$ cat src/rtl/alu_seq.sv
// -----------------------------------------------------------------------------
// alu_seq -- multi-cycle ALU with a valid/ready front end.
//
// Takes one operation at a time over an in_valid/in_ready handshake. Most
// operations finish in a single cycle. Shifts and rotates run one bit position
// per EXEC cycle. MUL, when built in, runs one shift-add step per EXEC cycle.
// The result, flags and branch decision are registered. They are held on the
// outputs while out_valid is high and until out_ready takes them.
//
// Optional feature: define ALU_SEQ_MUL_EN to build the unsigned shift-add
// multiplier (opcode 10101). When the macro is not defined, 10101 is decoded
// as an illegal opcode and no multiplier logic exists.
//
// Ports:
//   clk        in   rising-edge clock
//   reset_n    in   asynchronous active-low reset; aborts any operation
//   in_valid   in   operation presented
//   in_ready   out  high only in IDLE; operation accepted when both are high
//   alu_cmd    in   opcode (CMD_W bits), latched on accept
//   inA, inB   in   operands (WIDTH bits), latched on accept
//   out_valid  out  result valid; held until out_ready
//   out_ready  in   consumer takes the result
//   rslt       out  result (low half of the product for MUL)
//   rslt_hi    out  high half of the product for MUL, else 0
//   doBranch   out  branch taken (BEQ / B only)
//   flag_z     out  zero flag (full product for MUL)
//   flag_c     out  carry / borrow / last bit shifted out
//   flag_n     out  MSB of rslt
//   illegal    out  opcode not recognised
// -----------------------------------------------------------------------------
module alu_seq #(
    parameter int WIDTH = 8,
    parameter int CMD_W = 5,
    parameter int SHW   = $clog2(WIDTH)
) (
    input  logic             clk,
    input  logic             reset_n,
    input  logic             in_valid,
    output logic             in_ready,
    input  logic [CMD_W-1:0] alu_cmd,
    input  logic [WIDTH-1:0] inA,
    input  logic [WIDTH-1:0] inB,
    output logic             out_valid,
    input  logic             out_ready,
    output logic [WIDTH-1:0] rslt,
    output logic [WIDTH-1:0] rslt_hi,
    output logic             doBranch,
    output logic             flag_z,
    output logic             flag_c,
    output logic             flag_n,
    output logic             illegal
);

    // Opcodes
    localparam logic [CMD_W-1:0] OP_NOP    = CMD_W'(5'b00000);
    localparam logic [CMD_W-1:0] OP_B      = CMD_W'(5'b00010);
    localparam logic [CMD_W-1:0] OP_BEQ    = CMD_W'(5'b00011);
    localparam logic [CMD_W-1:0] OP_MOV    = CMD_W'(5'b00100);
    localparam logic [CMD_W-1:0] OP_SLT    = CMD_W'(5'b00101);
    localparam logic [CMD_W-1:0] OP_ADD    = CMD_W'(5'b01000);
    localparam logic [CMD_W-1:0] OP_SUB    = CMD_W'(5'b01001);
    localparam logic [CMD_W-1:0] OP_AND    = CMD_W'(5'b01010);
    localparam logic [CMD_W-1:0] OP_OR     = CMD_W'(5'b01011);
    localparam logic [CMD_W-1:0] OP_SHL    = CMD_W'(5'b01100);
    localparam logic [CMD_W-1:0] OP_SHR    = CMD_W'(5'b01101);
    localparam logic [CMD_W-1:0] OP_PARITY = CMD_W'(5'b01111);
    localparam logic [CMD_W-1:0] OP_XOR    = CMD_W'(5'b10100);
    localparam logic [CMD_W-1:0] OP_ADDI   = CMD_W'(5'b11000);
    localparam logic [CMD_W-1:0] OP_ROTL   = CMD_W'(5'b11110);
`ifdef ALU_SEQ_MUL_EN
    localparam logic [CMD_W-1:0] OP_MUL    = CMD_W'(5'b10101);
    localparam logic [SHW-1:0]   CNT_MUL   = SHW'(WIDTH - 1);
`endif

    localparam logic [WIDTH-1:0] W_L     = WIDTH'(WIDTH);
    localparam logic [WIDTH-1:0] ONE_W   = {{(WIDTH-1){1'b0}}, 1'b1};
    localparam logic [WIDTH:0]   ONE_W1  = {{WIDTH{1'b0}}, 1'b1};
    localparam logic [SHW-1:0]   CNT_ONE = SHW'(1);

    typedef enum logic [1:0] {
        ST_IDLE = 2'b00,
        ST_EXEC = 2'b01,
        ST_DONE = 2'b10
    } state_t;

    // Even-parity bit of a data word
    function automatic logic parity_f(input logic [WIDTH-1:0] v);
        return ^v;
    endfunction

    state_t             state_r;
    logic               in_ready_r;
    logic               out_valid_r;
    logic [CMD_W-1:0]   cmd_r;
    logic [WIDTH-1:0]   acc_r;
    logic [SHW-1:0]     cnt_r;
    logic [WIDTH-1:0]   rslt_r;
    logic [WIDTH-1:0]   rslt_hi_r;
    logic               branch_r;
    logic               flag_z_r;
    logic               flag_c_r;
    logic               flag_n_r;
    logic               illegal_r;
`ifdef ALU_SEQ_MUL_EN
    logic [WIDTH-1:0]   mcand_r;
    logic [WIDTH-1:0]   hi_r;
    logic [WIDTH:0]     mul_sum_s;
`endif

    // Decode of the presented operation: single-cycle result or iteration setup
    logic [WIDTH-1:0]   sc_rslt_s;
    logic               sc_c_s;
    logic               sc_br_s;
    logic               sc_ill_s;
    logic               iter_s;
    logic [SHW-1:0]     cnt_load_s;
    logic [SHW-1:0]     rot_n_s;

    // Step values for one EXEC cycle
    logic [WIDTH-1:0]   step_acc_s;
    logic [WIDTH-1:0]   step_hi_s;
    logic               step_c_s;

    // Decode the opcode at the inputs into a single-cycle result or an iteration count
    always_comb begin
        sc_rslt_s  = '0;
        sc_c_s     = 1'b0;
        sc_br_s    = 1'b0;
        sc_ill_s   = 1'b0;
        iter_s     = 1'b0;
        cnt_load_s = '0;
        rot_n_s    = SHW'(inB % W_L);
        case (alu_cmd)
            OP_NOP:    sc_rslt_s = '0;
            OP_ADD:    {sc_c_s, sc_rslt_s} = {1'b0, inA} + {1'b0, inB};
            OP_ADDI:   {sc_c_s, sc_rslt_s} = {1'b0, inA} + {1'b0, inB} + ONE_W1;
            // top bit of the widened difference is the borrow
            OP_SUB:    {sc_c_s, sc_rslt_s} = {1'b0, inA} - {1'b0, inB};
            OP_MOV:    sc_rslt_s = inB;
            OP_AND:    sc_rslt_s = inA & inB;
            OP_OR:     sc_rslt_s = inA | inB;
            OP_XOR:    sc_rslt_s = inA ^ inB;
            OP_PARITY: sc_rslt_s = {{(WIDTH-1){1'b0}}, parity_f(inA)};
            OP_SLT: begin
                if (inA < inB) begin
                    sc_rslt_s = ONE_W;
                end else begin
                    sc_rslt_s = '0;
                end
            end
            OP_BEQ:    sc_br_s = (inA == inB);
            OP_B:      sc_br_s = 1'b1;
            OP_SHL, OP_SHR: begin
                // Shifting by WIDTH or more clears everything: no iteration needed
                if (inB >= W_L) begin
                    sc_rslt_s = '0;
                end else if (inB == '0) begin
                    sc_rslt_s = inA;
                end else begin
                    iter_s     = 1'b1;
                    cnt_load_s = SHW'(inB) - CNT_ONE;
                end
            end
            OP_ROTL: begin
                if (rot_n_s == '0) begin
                    sc_rslt_s = inA;
                end else begin
                    iter_s     = 1'b1;
                    cnt_load_s = rot_n_s - CNT_ONE;
                end
            end
`ifdef ALU_SEQ_MUL_EN
            OP_MUL: begin
                iter_s     = 1'b1;
                cnt_load_s = CNT_MUL;
            end
`endif
            default:   sc_ill_s = 1'b1;
        endcase
    end

    // One bit of shift / rotate / shift-add work on the latched operands
    always_comb begin
        step_acc_s = acc_r;
        step_hi_s  = '0;
        step_c_s   = 1'b0;
`ifdef ALU_SEQ_MUL_EN
        mul_sum_s  = '0;
`endif
        case (cmd_r)
            OP_SHL: begin
                step_acc_s = {acc_r[WIDTH-2:0], 1'b0};
                step_c_s   = acc_r[WIDTH-1];
            end
            OP_SHR: begin
                step_acc_s = {1'b0, acc_r[WIDTH-1:1]};
                step_c_s   = acc_r[0];
            end
            OP_ROTL: begin
                step_acc_s = {acc_r[WIDTH-2:0], acc_r[WIDTH-1]};
                step_c_s   = 1'b0;
            end
`ifdef ALU_SEQ_MUL_EN
            OP_MUL: begin
                // {hi, acc} holds the partial product above the unconsumed multiplier bits
                if (acc_r[0]) begin
                    mul_sum_s = {1'b0, hi_r} + {1'b0, mcand_r};
                end else begin
                    mul_sum_s = {1'b0, hi_r};
                end
                step_hi_s  = mul_sum_s[WIDTH:1];
                step_acc_s = {mul_sum_s[0], acc_r[WIDTH-1:1]};
                step_c_s   = (mul_sum_s[WIDTH:1] != '0);
            end
`endif
            default: begin
                step_acc_s = acc_r;
                step_c_s   = 1'b0;
            end
        endcase
    end

    // Control FSM with the operand latches, iteration counter and registered outputs
    always_ff @(posedge clk or negedge reset_n) begin
        if (!reset_n) begin
            state_r     <= ST_IDLE;
            in_ready_r  <= 1'b1;
            out_valid_r <= 1'b0;
            cmd_r       <= '0;
            acc_r       <= '0;
            cnt_r       <= '0;
            rslt_r      <= '0;
            rslt_hi_r   <= '0;
            branch_r    <= 1'b0;
            flag_z_r    <= 1'b0;
            flag_c_r    <= 1'b0;
            flag_n_r    <= 1'b0;
            illegal_r   <= 1'b0;
`ifdef ALU_SEQ_MUL_EN
            mcand_r     <= '0;
            hi_r        <= '0;
`endif
        end else begin
            case (state_r)
                ST_IDLE: begin
                    if (in_valid) begin
                        cmd_r      <= alu_cmd;
                        acc_r      <= inA;
                        cnt_r      <= cnt_load_s;
                        in_ready_r <= 1'b0;
`ifdef ALU_SEQ_MUL_EN
                        mcand_r    <= inB;
                        hi_r       <= '0;
`endif
                        if (iter_s) begin
                            state_r <= ST_EXEC;
                        end else begin
                            state_r     <= ST_DONE;
                            out_valid_r <= 1'b1;
                            rslt_r      <= sc_rslt_s;
                            rslt_hi_r   <= '0;
                            branch_r    <= sc_br_s;
                            flag_z_r    <= (sc_rslt_s == '0);
                            flag_c_r    <= sc_c_s;
                            flag_n_r    <= sc_rslt_s[WIDTH-1];
                            illegal_r   <= sc_ill_s;
                        end
                    end else begin
                        state_r <= ST_IDLE;
                    end
                end
                ST_EXEC: begin
                    acc_r <= step_acc_s;
`ifdef ALU_SEQ_MUL_EN
                    hi_r  <= step_hi_s;
`endif
                    if (cnt_r == '0) begin
                        state_r     <= ST_DONE;
                        out_valid_r <= 1'b1;
                        rslt_r      <= step_acc_s;
                        rslt_hi_r   <= step_hi_s;
                        branch_r    <= 1'b0;
                        flag_z_r    <= ({step_hi_s, step_acc_s} == '0);
                        flag_c_r    <= step_c_s;
                        flag_n_r    <= step_acc_s[WIDTH-1];
                        illegal_r   <= 1'b0;
                    end else begin
                        cnt_r <= cnt_r - CNT_ONE;
                    end
                end
                ST_DONE: begin
                    if (out_ready) begin
                        state_r     <= ST_IDLE;
                        out_valid_r <= 1'b0;
                        in_ready_r  <= 1'b1;
                    end else begin
                        state_r <= ST_DONE;
                    end
                end
                default: begin
                    state_r     <= ST_IDLE;
                    out_valid_r <= 1'b0;
                    in_ready_r  <= 1'b1;
                end
            endcase
        end
    end

    assign in_ready  = in_ready_r;
    assign out_valid = out_valid_r;
    assign rslt      = rslt_r;
    assign rslt_hi   = rslt_hi_r;
    assign doBranch  = branch_r;
    assign flag_z    = flag_z_r;
    assign flag_c    = flag_c_r;
    assign flag_n    = flag_n_r;
    assign illegal   = illegal_r;

endmodule

$ cat config.mk
export PLATFORM = ihp-sg13g2
export DESIGN_NAME = alu_seq
export DESIGN_NICKNAME = d
export VERILOG_FILES = /design/src/rtl/alu_seq.sv
export SDC_FILE = /design/constraint.sdc
export NUM_CORES = 1
export LEC_CHECK = 0
export BUFFER_PORTS_ARGS = -buffer_cell sg13g2_buf_4
export CAP_MARGIN = 15
export CORE_MARGIN = 24
export CORE_UTILIZATION = 40
export CTS_BUF_LIST = sg13g2_buf_8
export DETAILED_ROUTE_END_ITERATION = 8
export GPL_ROUTABILITY_DRIVEN = 0
export SLEW_MARGIN = 20
export SYNTH_ARGS = -nofsm -noshare
export SYNTH_HDL_FRONTEND = slang
export SYNTH_SLANG_ARGS = --single-unit
$ cat constraint.sdc
create_clock -name clk -period 2.4 [get_ports clk]
set_input_delay 0.6 -clock clk [delete_from_list [all_inputs] [get_ports clk]]
set_output_delay 0.6 -clock clk [all_outputs]
set_load 0.005 [all_outputs]
$ cat ihp-sg13g2_excerpts/config.mk
# From ihp-sg13g2/config.mk (excerpt)
# The design's config.mk overrides what is set with ?=.
export DONT_USE_CELLS += \
sg13g2_lgcp_1 \
sg13g2_sighold \
sg13g2_slgcp_1 \
sg13g2_dfrbp_2
export CORE_MARGIN ?= 17.5
export PLACE_DENSITY ?= 0.65
export MIN_ROUTING_LAYER    ?= Metal2
export MAX_ROUTING_LAYER    ?= Metal5
$ cat ihp-sg13g2_excerpts/tech.lef
# From ihp-sg13g2/lef/sg13g2_tech.lef (excerpt)
LAYER Metal2
  TYPE ROUTING ;
  DIRECTION VERTICAL ;
  PITCH 0.48 ;
  WIDTH 0.20 ;
END Metal2
LAYER Metal3
  TYPE ROUTING ;
  DIRECTION HORIZONTAL ;
  PITCH 0.42 ;
  WIDTH 0.20 ;
END Metal3
LAYER Metal4
  TYPE ROUTING ;
  DIRECTION VERTICAL ;
  PITCH 0.48 ;
  WIDTH 0.20 ;
END Metal4
LAYER Metal5
  TYPE ROUTING ;
  DIRECTION HORIZONTAL ;
  PITCH 0.42 ;
  WIDTH 0.20 ;
END Metal5
# From ihp-sg13g2/lef/sg13g2_stdcell.lef (excerpt)
SITE CoreSite
  CLASS CORE ;
  SIZE 0.48 BY 3.78 ;
END CoreSite
$ cat ihp-sg13g2_excerpts/setRC.tcl
# From ihp-sg13g2/setRC.tcl (excerpt)
# Resistance in kohm and capacitance in pF, per um of wire. Final timing uses extracted values instead.
set_layer_rc -layer Metal2 -resistance 2.53519E-03 -capacitance 1.69121E-04
set_layer_rc -layer Metal3 -resistance 1.54329E-03 -capacitance 1.82832E-04
set_layer_rc -layer Metal4 -resistance 6.31424E-04 -capacitance 1.66454E-04
set_layer_rc -layer Metal5 -resistance 6.84051E-04 -capacitance 8.57431E-05
set_wire_rc -signal -resistance 2.07259E-03 -capacitance 1.73072E-04
set_wire_rc -clock -resistance 2.48603E-03 -capacitance 1.44812E-04
$ cat ihp-sg13g2_excerpts/cells.lib
/* Parts of the Liberty data used for synthesis and timing (excerpt, values as in the source). It
   holds, for a selection of cell families, the type with the most total area after synthesis. Some
   cells of the worst setup path after synthesis are included. Delay tables are given for some arcs
   of that path, cut to the rows and columns near its slews and loads. Of an arc's conditions, only
   those that set its delay on the path are kept. Further tables are examples, with their first few
   index points only. Everything else is left out. */
/* ihp-sg13g2/lib/sg13g2_stdcell_typ_1p20V_25C.lib */
library (sg13g2_stdcell_typ_1p20V_25C) {
  delay_model : table_lookup;
  capacitive_load_unit (1,pf);
  leakage_power_unit : "1pW";
  time_unit : "1ns";
  voltage_unit : "1V";
  input_threshold_pct_fall : 50;
  input_threshold_pct_rise : 50;
  nom_temperature : 25;
  nom_voltage : 1.2;
  output_threshold_pct_fall : 50;
  output_threshold_pct_rise : 50;
  slew_lower_threshold_pct_fall : 20;
  slew_lower_threshold_pct_rise : 20;
  slew_upper_threshold_pct_fall : 80;
  slew_upper_threshold_pct_rise : 80;
  operating_conditions (sg13g2_stdcell_typ_1p20V_25C) {
    process : 1;
    temperature : 25;
    voltage : 1.2;
  }
  power_lut_template (POWER_7x7ds1) {
    variable_1 : input_transition_time;
    variable_2 : total_output_net_capacitance;
  }
  lu_table_template (TIMING_DELAY_7x7ds1) {
    variable_1 : input_net_transition;
    variable_2 : total_output_net_capacitance;
  }
  power_lut_template (passive_POWER_7x1ds1) {
    variable_1 : input_transition_time;
  }
  cell (sg13g2_a21oi_1) {
    area : 9.072;
    cell_leakage_power : 114.477;
    pin (Y) {
      direction : "output";
      function : "!((A1*A2)+B1)";
      max_capacitance : 0.3;
    }
    pin (A1) {
      direction : "input";
      capacitance : 0.00301392;
    }
    pin (A2) {
      direction : "input";
      capacitance : 0.00304949;
    }
    pin (B1) {
      direction : "input";
      capacitance : 0.00287829;
    }
  }
  cell (sg13g2_a221oi_1) {
    area : 14.5152;
    pin (Y) {
      direction : "output";
      function : "!((A1*A2)+(B1*B2)+C1)";
      max_capacitance : 0.3;
      timing () {
        related_pin : "A1";
        timing_sense : negative_unate;
        timing_type : combinational;
        when : "(A2 * B1 * !B2 * !C1)";
        cell_rise (TIMING_DELAY_7x7ds1) {
          index_1 ("0.0186, 0.0966");
          index_2 ("0.001, 0.0234");
          values ( \
            "0.10679, 0.30735", \
            "0.135137, 0.3378" \
          );
        }
      }
      timing () {
        related_pin : "B1";
        timing_sense : negative_unate;
        timing_type : combinational;
        when : "(A1 * !A2 * B2 * !C1)";
        cell_rise (TIMING_DELAY_7x7ds1) {
          index_1 ("0.0186, 0.0966");
          index_2 ("0.001, 0.0234, 0.039");
          values ( \
            "0.0954356, 0.296232, 0.433787", \
            "0.122105, 0.32595, 0.464102" \
          );
        }
      }
    }
    pin (A1) {
      direction : "input";
      capacitance : 0.00296655;
    }
    pin (A2) {
      direction : "input";
      capacitance : 0.00300247;
    }
    pin (B1) {
      direction : "input";
      capacitance : 0.00292453;
    }
    pin (B2) {
      direction : "input";
      capacitance : 0.00302059;
    }
    pin (C1) {
      direction : "input";
      capacitance : 0.0028559;
    }
  }
  cell (sg13g2_buf_16) {
    area : 45.36;
    pin (X) {
      direction : "output";
      function : "A";
      max_capacitance : 4.8;
      timing () {
        related_pin : "A";
        timing_sense : positive_unate;
        timing_type : combinational;
        cell_fall (TIMING_DELAY_7x7ds1) {
          index_1 ("0.0186, 0.0966, 0.174");
          index_2 ("0.001, 0.3744");
          values ( \
            "0.0631229, 0.12956", \
            "0.100157, 0.167888", \
            "0.124746, 0.194519" \
          );
        }
      }
    }
    pin (A) {
      direction : "input";
      capacitance : 0.0170499;
    }
  }
  cell (sg13g2_dfrbpq_1) {
    area : 48.9888;
    cell_leakage_power : 510.516;
    pin (Q) {
      direction : "output";
      function : "IQ";
      max_capacitance : 0.3;
    }
    pin (CLK) {
      direction : "input";
      capacitance : 0.00276968;
      internal_power () {
        rise_power (passive_POWER_7x1ds1) {
          index_1 ("0.0186, 0.0966, 0.174");
          values ( \
            "0.0110468, 0.0106605, 0.0106869" \
          );
        }
      }
    }
    pin (D) {
      direction : "input";
      capacitance : 0.00141962;
    }
    pin (RESET_B) {
      direction : "input";
      capacitance : 0.00508666;
    }
    ff (IQ,IQN) {
      clear : "RESET_B'";
      clocked_on : "CLK";
      next_state : "D";
    }
  }
  cell (sg13g2_nand2_1) {
    area : 7.2576;
    cell_leakage_power : 81.2456;
    pin (Y) {
      direction : "output";
      function : "!(A*B)";
      max_capacitance : 0.3;
    }
    pin (A) {
      direction : "input";
      capacitance : 0.00288593;
    }
    pin (B) {
      direction : "input";
      capacitance : 0.00297812;
    }
  }
  cell (sg13g2_nand3_1) {
    area : 9.072;
    pin (Y) {
      direction : "output";
      function : "!(A*B*C)";
      max_capacitance : 0.3;
      timing () {
        related_pin : "C";
        timing_sense : negative_unate;
        timing_type : combinational;
        cell_fall (TIMING_DELAY_7x7ds1) {
          index_1 ("0.0186, 0.0966");
          index_2 ("0.001, 0.0234, 0.039");
          values ( \
            "0.0571511, 0.192513, 0.285443", \
            "0.0828929, 0.223763, 0.317191" \
          );
        }
      }
    }
    pin (A) {
      direction : "input";
      capacitance : 0.00287977;
    }
    pin (B) {
      direction : "input";
      capacitance : 0.00300949;
    }
    pin (C) {
      direction : "input";
      capacitance : 0.00297917;
    }
  }
  cell (sg13g2_o21ai_1) {
    area : 9.072;
    cell_leakage_power : 126.64;
    pin (Y) {
      direction : "output";
      function : "!((A1+A2)*B1)";
      max_capacitance : 0.3;
      internal_power () {
        related_pin : "B1";
        rise_power (POWER_7x7ds1) {
          index_1 ("0.0186, 0.0966");
          index_2 ("0.001, 0.0234, 0.039");
          values ( \
            "0.00172614, 0.00224959, 0.00224182", \
            "0.00156982, 0.00200902, 0.00204874" \
          );
        }
      }
    }
    pin (A1) {
      direction : "input";
      capacitance : 0.00337155;
    }
    pin (A2) {
      direction : "input";
      capacitance : 0.0033406;
    }
    pin (B1) {
      direction : "input";
      capacitance : 0.00320963;
    }
  }
  cell (sg13g2_or2_2) {
    area : 10.8864;
    pin (X) {
      direction : "output";
      function : "(A+B)";
      max_capacitance : 0.6;
      timing () {
        related_pin : "A";
        timing_sense : positive_unate;
        timing_type : combinational;
        cell_fall (TIMING_DELAY_7x7ds1) {
          index_1 ("0.0186, 0.0966");
          index_2 ("0.001, 0.0468");
          values ( \
            "0.120569, 0.199018", \
            "0.151225, 0.230196" \
          );
        }
      }
    }
    pin (A) {
      direction : "input";
      capacitance : 0.00245609;
    }
    pin (B) {
      direction : "input";
      capacitance : 0.00228363;
    }
  }
  cell (sg13g2_xnor2_1) {
    area : 14.5152;
    pin (Y) {
      direction : "output";
      function : "!(A^B)";
      max_capacitance : 0.3;
      timing () {
        related_pin : "B";
        timing_sense : non_unate;
        timing_type : combinational;
        cell_fall (TIMING_DELAY_7x7ds1) {
          index_1 ("0.0186, 0.0966, 0.174");
          index_2 ("0.001, 0.0234");
          values ( \
            "0.0417193, 0.137047", \
            "0.0675306, 0.173567", \
            "0.0833229, 0.204682" \
          );
        }
      }
    }
    pin (A) {
      direction : "input";
      capacitance : 0.00562179;
    }
    pin (B) {
      direction : "input";
      capacitance : 0.00508831;
    }
  }
}
Yosys cells after proc, flatten, opt, wreduce, memory -nomap -nowiden
Index checks and enable logic that the tools add are counted.
{"block": "op_classes", "order_cmp": 2, "n_mux": 63, "eq_ne": 25, "addsub": 5, "n_reduce_logical": 17, "bitwise_logic": 4}
{"op": "8-bit case mux with 11 select lines", "n": 1}
{"op": "8-bit 2-to-1 mux", "n": 10}
{"op": "8-bit case mux with 2 select lines", "n": 3}
{"op": "5-bit by 4-bit == test with 1-bit output, second input constant", "n": 9}
{"op": "1-bit 2-to-1 mux", "n": 25}
{"op": "8-bit case mux with 3 select lines", "n": 1}
{"op": "5-bit == test, second input constant", "n": 4}
{"op": "16-bit zero test", "n": 1}
{"op": "8-bit zero test", "n": 2}
{"op": "1-bit case mux with 2 select lines", "n": 8}
{"op": "3-bit 2-to-1 mux", "n": 5}
{"op": "15-bit OR reduction", "n": 1}
{"op": "3-bit case mux with 2 select lines", "n": 2}
{"op": "5-bit by 2-bit == test with 1-bit output, second input constant", "n": 2}
{"op": "5-bit by 3-bit == test with 1-bit output, second input constant", "n": 2}
{"op": "2-bit != test, second input constant", "n": 5}
{"op": "8-bit by 8-bit adder with 9-bit output", "n": 1}
{"op": "9-bit by 1-bit adder with 9-bit output, second input constant", "n": 1}
{"op": "1-bit case mux with 3 select lines", "n": 3}
{"op": "8-bit by 8-bit subtractor with 9-bit output", "n": 1}
{"op": "8-bit AND", "n": 1}
{"op": "8-bit == test", "n": 1}
{"op": "8-bit by 4-bit >= comparator with 1-bit output, second input constant", "n": 1}
{"op": "8-bit < comparator", "n": 1}
{"op": "other kinds (17)", "n": 25}
{"block": "totals", "reg_bits": 41}

Longest topological paths before layout
{"block": "logic_depth", "depth_word": 8, "depth_mapped": 13}

Worst setup path after synthesis
Ideal clock, no wire load.
{"block": "synth_timing", "path_type": "in2reg", "start": "input inA[1]", "end": "register flag_n_r, in the netlist flag_n", "path_stages": 11, "arrival_time_ps": 1906, "path_slack_ps": 375, "setup_time_ps": 119, "required_ps": 2281, "n_path_buf": 1, "path_cell_list": "buf_16 -> or2_2 -> a21o_1 -> a221oi_1 -> a21o_1 -> xnor2_1 -> a221oi_1 -> or3_1 -> a21o_1 -> nand3_1 -> a21o_1"}
{"block": "synth_via", "elab_chain_cells": 6, "word_cells_on_any_way": 7, "classes_between": "3 x add/sub; 4 x mux"}
{"item": "from (decl)", "line_no": "41", "source": "input logic [WIDTH-1:0] inA,"}
{"item": "8-bit by 8-bit adder with 9-bit output", "line_no": "135, 136"}
{"item": "9-bit by 1-bit adder with 9-bit output", "line_no": "136", "source": "OP_ADDI: {sc_c_s, sc_rslt_s} = {1'b0, inA} + {1'b0, inB} + ONE_W1;"}
{"item": "8-bit case mux with 11 select lines *", "line_no": "133", "source": "case (alu_cmd)"}
{"item": "1-bit 2-to-1 mux *", "line_no": "255", "source": "if (iter_s) begin"}
{"item": "1-bit 2-to-1 mux *", "line_no": "246", "source": "if (in_valid) begin"}
{"item": "1-bit case mux with 2 select lines *", "line_no": "244", "source": "case (state_r)"}
{"item": "to (signal assigned)", "line_no": "265", "source": "flag_n_r <= sc_rslt_s[WIDTH-1];"}
{"item": "to (signal assigned)", "line_no": "285", "source": "flag_n_r <= step_acc_s[WIDTH-1];"}
{"item": "to (decl)", "line_no": "102", "source": "logic flag_n_r;"}
Every way passes the cells marked *; elsewhere a longest branch is shown, timed or not. The select of a mux whose other input is x is not followed.
A chain may end at the register's enable or synchronous reset.

Final worst setup path
{"block": "layout_timing", "start": "input inA[2]", "end": "register flag_z_r, in the netlist flag_z"}
{"block": "layout_via", "elab_chain_cells": 7, "word_cells_on_any_way": 17, "classes_between": "3 x add/sub; 1 x order compare; 8 x mux; 3 x bitwise; 2 x reduce/logical"}
{"item": "8-bit by 8-bit adder with 9-bit output (tied with other cells)", "line_no": "135, 136"}
{"item": "9-bit by 1-bit adder with 9-bit output (tied with other cells)", "line_no": "136"}
{"item": "8-bit case mux with 11 select lines *", "line_no": "133"}
{"item": "8-bit zero test *", "line_no": "263", "source": "flag_z_r <= (sc_rslt_s == '0);"}
{"item": "1-bit 2-to-1 mux *", "line_no": "255"}
{"item": "1-bit 2-to-1 mux *", "line_no": "246"}
{"item": "1-bit case mux with 2 select lines *", "line_no": "244"}
{"item": "to (signal assigned)", "line_no": "263"}
{"item": "to (signal assigned)", "line_no": "283", "source": "flag_z_r <= ({step_hi_s, step_acc_s} == '0);"}
{"item": "to (decl)", "line_no": "100", "source": "logic flag_z_r;"}
Marks and branches as above.

Cells and area after synthesis, for the excerpt's cell types
{"lib_cell": "dfrbpq_1", "n": 32, "total_area_um2": 1567.6}
{"lib_cell": "o21ai_1", "n": 58, "total_area_um2": 526.2}
{"lib_cell": "nand2_1", "n": 54, "total_area_um2": 391.9}
{"lib_cell": "a21oi_1", "n": 39, "total_area_um2": 353.8}
{"lib_cell": "a221oi_1", "n": 23, "total_area_um2": 333.8}
{"lib_cell": "xnor2_1", "n": 13, "total_area_um2": 188.7}
{"lib_cell": "nand3_1", "n": 18, "total_area_um2": 163.3}
{"lib_cell": "buf_16", "n": 2, "total_area_um2": 90.7}
{"lib_cell": "or2_2", "n": 2, "total_area_um2": 21.8}
{"lib_cell": "other types (27)", "n": 268, "total_area_um2": 2632.2}
{"lib_cell": "total", "n": 509, "total_area_um2": 6270.1}

Worst setup path after synthesis, arc by arc
Ideal clock, no wire load.
{"block": "synth_launch", "path_type": "in2reg", "port_arrival_ns": 0.6000}
{"lib_cell": "buf_16", "pins": "A to X", "edges": "fall to fall", "input_transition_ns": 0.0000, "fanout": 10, "output_load_pF": 0.0311, "cell_delay_ns": 0.0596, "t_out_ns": 0.6596}
{"lib_cell": "or2_2", "pins": "A to X", "edges": "fall to fall", "input_transition_ns": 0.0212, "fanout": 4, "output_load_pF": 0.0114, "cell_delay_ns": 0.1393, "t_out_ns": 0.7990}
{"lib_cell": "a21o_1", "pins": "A2 to X", "edges": "fall to fall", "input_transition_ns": 0.0454, "fanout": 1, "output_load_pF": 0.0030, "cell_delay_ns": 0.1171, "t_out_ns": 0.9160}
{"lib_cell": "a221oi_1", "pins": "A1 to Y", "edges": "fall to rise", "input_transition_ns": 0.0277, "fanout": 1, "output_load_pF": 0.0028, "cell_delay_ns": 0.1267, "t_out_ns": 1.0427}
{"lib_cell": "a21o_1", "pins": "A2 to X", "edges": "rise to rise", "input_transition_ns": 0.1058, "fanout": 2, "output_load_pF": 0.0081, "cell_delay_ns": 0.1433, "t_out_ns": 1.1860}
{"lib_cell": "xnor2_1", "pins": "B to Y", "edges": "rise to fall", "input_transition_ns": 0.0488, "fanout": 3, "output_load_pF": 0.0116, "cell_delay_ns": 0.0990, "t_out_ns": 1.2851}
{"lib_cell": "a221oi_1", "pins": "B1 to Y", "edges": "fall to rise", "input_transition_ns": 0.0897, "fanout": 3, "output_load_pF": 0.0095, "cell_delay_ns": 0.1969, "t_out_ns": 1.4820}
{"lib_cell": "or3_1", "pins": "B to X", "edges": "rise to rise", "input_transition_ns": 0.1900, "fanout": 1, "output_load_pF": 0.0027, "cell_delay_ns": 0.1356, "t_out_ns": 1.6176}
{"lib_cell": "a21o_1", "pins": "A1 to X", "edges": "rise to rise", "input_transition_ns": 0.0288, "fanout": 2, "output_load_pF": 0.0062, "cell_delay_ns": 0.1018, "t_out_ns": 1.7195}
{"lib_cell": "nand3_1", "pins": "C to Y", "edges": "rise to fall", "input_transition_ns": 0.0412, "fanout": 1, "output_load_pF": 0.0027, "cell_delay_ns": 0.0752, "t_out_ns": 1.7946}
{"lib_cell": "a21o_1", "pins": "A1 to X", "edges": "fall to fall", "input_transition_ns": 0.0667, "fanout": 1, "output_load_pF": 0.0014, "cell_delay_ns": 0.1117, "t_out_ns": 1.9063}
{"block": "synth_capture", "arrival_time_ns": 1.9063, "required_ns": 2.2810, "path_slack_ns": 0.3747}

==> flow_metrics.py <==
metrics = {
    "timing": {
        "worst_pin_slew_ns": 0.403,
        "drv_fanout": 0,
        "max_freq_mhz": 457,
        "rsz0062_at_grt": "no",
        "slew-limit-headroom": 0.839,
        "hold_slack_ns": 0.285,
        "worst_slack_ns": 0.213,
        "post-route-min-period_ns": 2.19,
        "period_share": 0.911,
        "final.setup.tns_ns": 0,
        "finalHoldViolations": 0,
        "clock-skew-final_ns": 0.00328,
        "finalMaxSlewViolations": 0,
        "finalSetupViolCount": 0,
    },
    "worst_setup_path": {
        "slowest_stage": "o21ai_1",
        "cp.required_ns": 2.44,
        "crit_path_max_incr_delay_ns": 0.24,
        "worstSetupPathType": "in2reg",
        "path_cells": "buf_4 -> buf_1 -> a221oi_1 -> o21ai_1 -> xnor2_1 -> a221oi_1 -> and4_1 -> nand3b_1 -> nor4_2 -> nand3_1 -> o21ai_1",
        "worstSetupEndpointType": "flip-flop",
        "r2r_cells": 8,
        "startpoint_type": "input pin",
        "reg2reg_slack_ns": 0.69,
        "critPathBufInv": 2,
        "timing.rr.start": "cmd_r[2]$_DFFE_PN0P_",
        "cpLargestDelayFamily": "compound AO/OA/AOI/OAI gates",
        "r2r_end": "flag_z$_DFFE_PN0P_",
        "cp.arrival_ns": 2.22,
        "critPathMaxFanout": 8,
    },
    "cells_and_area": {
        "drive_gt1_frac": 0.113,
        "insertedDiodeCount": 0,
        "syn_to_final_growth_pct": 8.88,
        "nNetsFinal": 583,
    },
    "route": {
        "drt_iter0_drc": 317,
        "via_per_inst": 6.79,
        "ant_nets": 0,
        "vias": 3778,
        "dr.pass1.iters": 4,
        "wl_metal2_mm": 7.19,
        "dr_wl_metal3_mm": 6.83,
        "routed_wl_mm": 14.8,
        "wire_per_inst_um": 26.6,
        "wl_metal4_um": 779,
        "drc": 0,
    },
    "yosys": {
        "synth.avg_cell_area_sq_um": 12.3,
        "synthTopCellsByCount": "o21ai_1, nand2_1, nor2_1",
        "synth.area.top_cells": "dfrbpq_1, o21ai_1, nand2_1",
        "syn-cell-area_sq_um": 6270,
        "synthFlopType": "dfrbpq_1",
        "postSynthCellCount": 509,
        "yosysTopAreaCellShare": 0.250,
        "synth-seq-cells": 32,
        "yosysUniqueCellTypes": 36,
        "synthMostInstantiatedCell": "o21ai_1",
        "seq_area_frac_synth": 0.250,
        "yosysTopAreaCell": "dfrbpq_1",
        "ys.warnings.count": 1,
    },
    "job": {
        "cap_violations": 0,
    },
    "clock_network": {
        "cts-root-buf": "buf_8",
        "holdBufCountCts": 0,
        "h-tree-depth": 3,
        "cts_setup_buffers": 0,
        "clk_path_buf_depth": 2,
        "cts_tree": "done",
        "clk_pin_slew_worst_paths_ns": 0.03,
        "numCtsBuffers": 9,
        "postCtsResizedCells": 0,
        "cts_num_sinks": 32,
        "insertion_delay_ns": 0.17,
    },
    "floorplanning": {
        "core.rowCount": 32,
        "n_tap_cell": 0,
        "dieArea_sq_um": 30000,
        "die_y_um": 173,
        "core_area_sq_um": 15100,
        "start_util": 0.415,
        "dieWidth_um": 173,
        "io-pin-count": 48,
    },
    "global_route": {
        "grt_usage": 0.0650,
        "grt_pass1_vias": 3596,
        "grt_antenna_before_repair": 0,
        "grt_overflow": 0,
        "grt_pass1_wl_mm": 23.1,
        "grt_max_degree": 9,
    },
    "worst_hold_path": {
        "hold_depth": 2,
        "hold_class": "reg2reg",
        "min-delay-start": "rslt[5]$_DFFE_PN0P_",
        "holdPathEnd": "rslt[5]$_DFFE_PN0P_",
    },
    "power": {
        "sw_frac_of_total": 0.268,
        "p_comb_frac": 0.284,
        "pwr-share-clk": 0.214,
        "p_switching_mw": 0.521,
        "seqPwrFrac": 0.501,
        "power.internal_mw": 1.42,
        "p_per_area_nw_per_um2": 284,
        "p_leak_nw": 546,
        "max-vdd-ir-drop_v": 0.00761,
    },
    "placement": {
        "dp_hpwl_mm": 12.1,
        "place_worst_setup_slack_ns": 0.0960,
        "portBuffers": 39,
    },
    "run_status": {
        "status": "finished clean",
    },
}
[per-stage QoR]
step           instance area, sq um  cells  total power, mW  utilization
5_1_grt                        6830    556             2.04        0.452
4_1_cts                        6830    556             1.95        0.452
3_5_place_dp                   6620    547             1.53        0.438
2_1_floorplan                  6320    516             1.32            -
3_3_place_gp                   6620    547             1.51        0.438
6_report                       6830    556             1.94        0.452
[power groups by stage]
stage	sequential (mW)	combinational, mW	clock [mW]
finish	0.972	0.552	0.416
global route	0.987	0.613	0.446
CTS	0.973	0.550	0.425
detailed placement	0.977	0.549	0
global placement	0.975	0.538	0
floorplan	0.944	0.380	0
[worst min-delay path, delay by kind of cell, from the launching register on]
| kind | cells | cell delay [ns] |
|---|---|---|
| AO/OA/AOI/OAI | 1 | 0.04 |
| AND/OR/NAND/NOR | 1 | 0.04 |
| flip-flops | 1 | 0.17 |
[worst max path at each step]
stage               startpoint  cells past startpoint                  end
finish                  inA[2]                     11   flag_z$_DFFE_PN0P_
global route            inB[0]                     13   flag_z$_DFFE_PN0P_
detailed placement      inB[0]                     13   flag_z$_DFFE_PN0P_
global placement        inB[1]                     11  rslt[6]$_DFFE_PN0P_
CTS                     inB[0]                     13   flag_z$_DFFE_PN0P_
floorplan               inA[1]                     11   flag_n$_DFFE_PN0P_
[cell type report]
cell class	instances	area (sq um)
fill	964	8270
multi-input combinational	392	3900
sequential	32	1570
timing repair buffer	89	951
clock buffer	9	212
inverter	26	143
tie	8	58.1
[per-layer routing]
| layer | track usage | vias to the layer above | part of all wire |
|---|---|---|---|
| Metal4 | 0.00175 | 0 | 0.053 |
| Metal2 | 0.156 | 1750 | 0.49 |
| Metal1 | - | 1888 | - |
| Metal5 | 0 | - | 0 |
| Metal3 | 0.107 | 140 | 0.46 |
[cell usage in the layout, fill, tap and decap left out, types with 17 or more instances in the layout]
cell / count
a21oi_1: 39
a221oi_1: 23
buf_1: 46
buf_4: 39
dfrbpq_1: 32
inv_1: 25
nand2_1: 54
nand2b_1: 23
nand3_1: 18
nor2_1: 42
nor3_1: 17
o21ai_1: 58
[cells by family (layout without fill, tap and decap cells)]
kind of cell	after synthesis	in the layout	share of synthesized area
DFF	32	32	0.250
buffers and inverters	84	124	0.128
AOI/OAI and AO/OA	145	145	0.241
muxes	6	6	0.0174
xor gates and xnor gates	21	21	0.0486
other	1	8	0.00116
and+or+nand+nor	220	220	0.314
[flip-flops by register name, indices dropped and copies added, names as in the netlist, 2 cells and up]
name / cells
cmd_r: 5
acc_r: 8
cnt_r: 3
rslt: 7
state_r: 2
No activity file was read; power rests on OpenSTA's default activity.
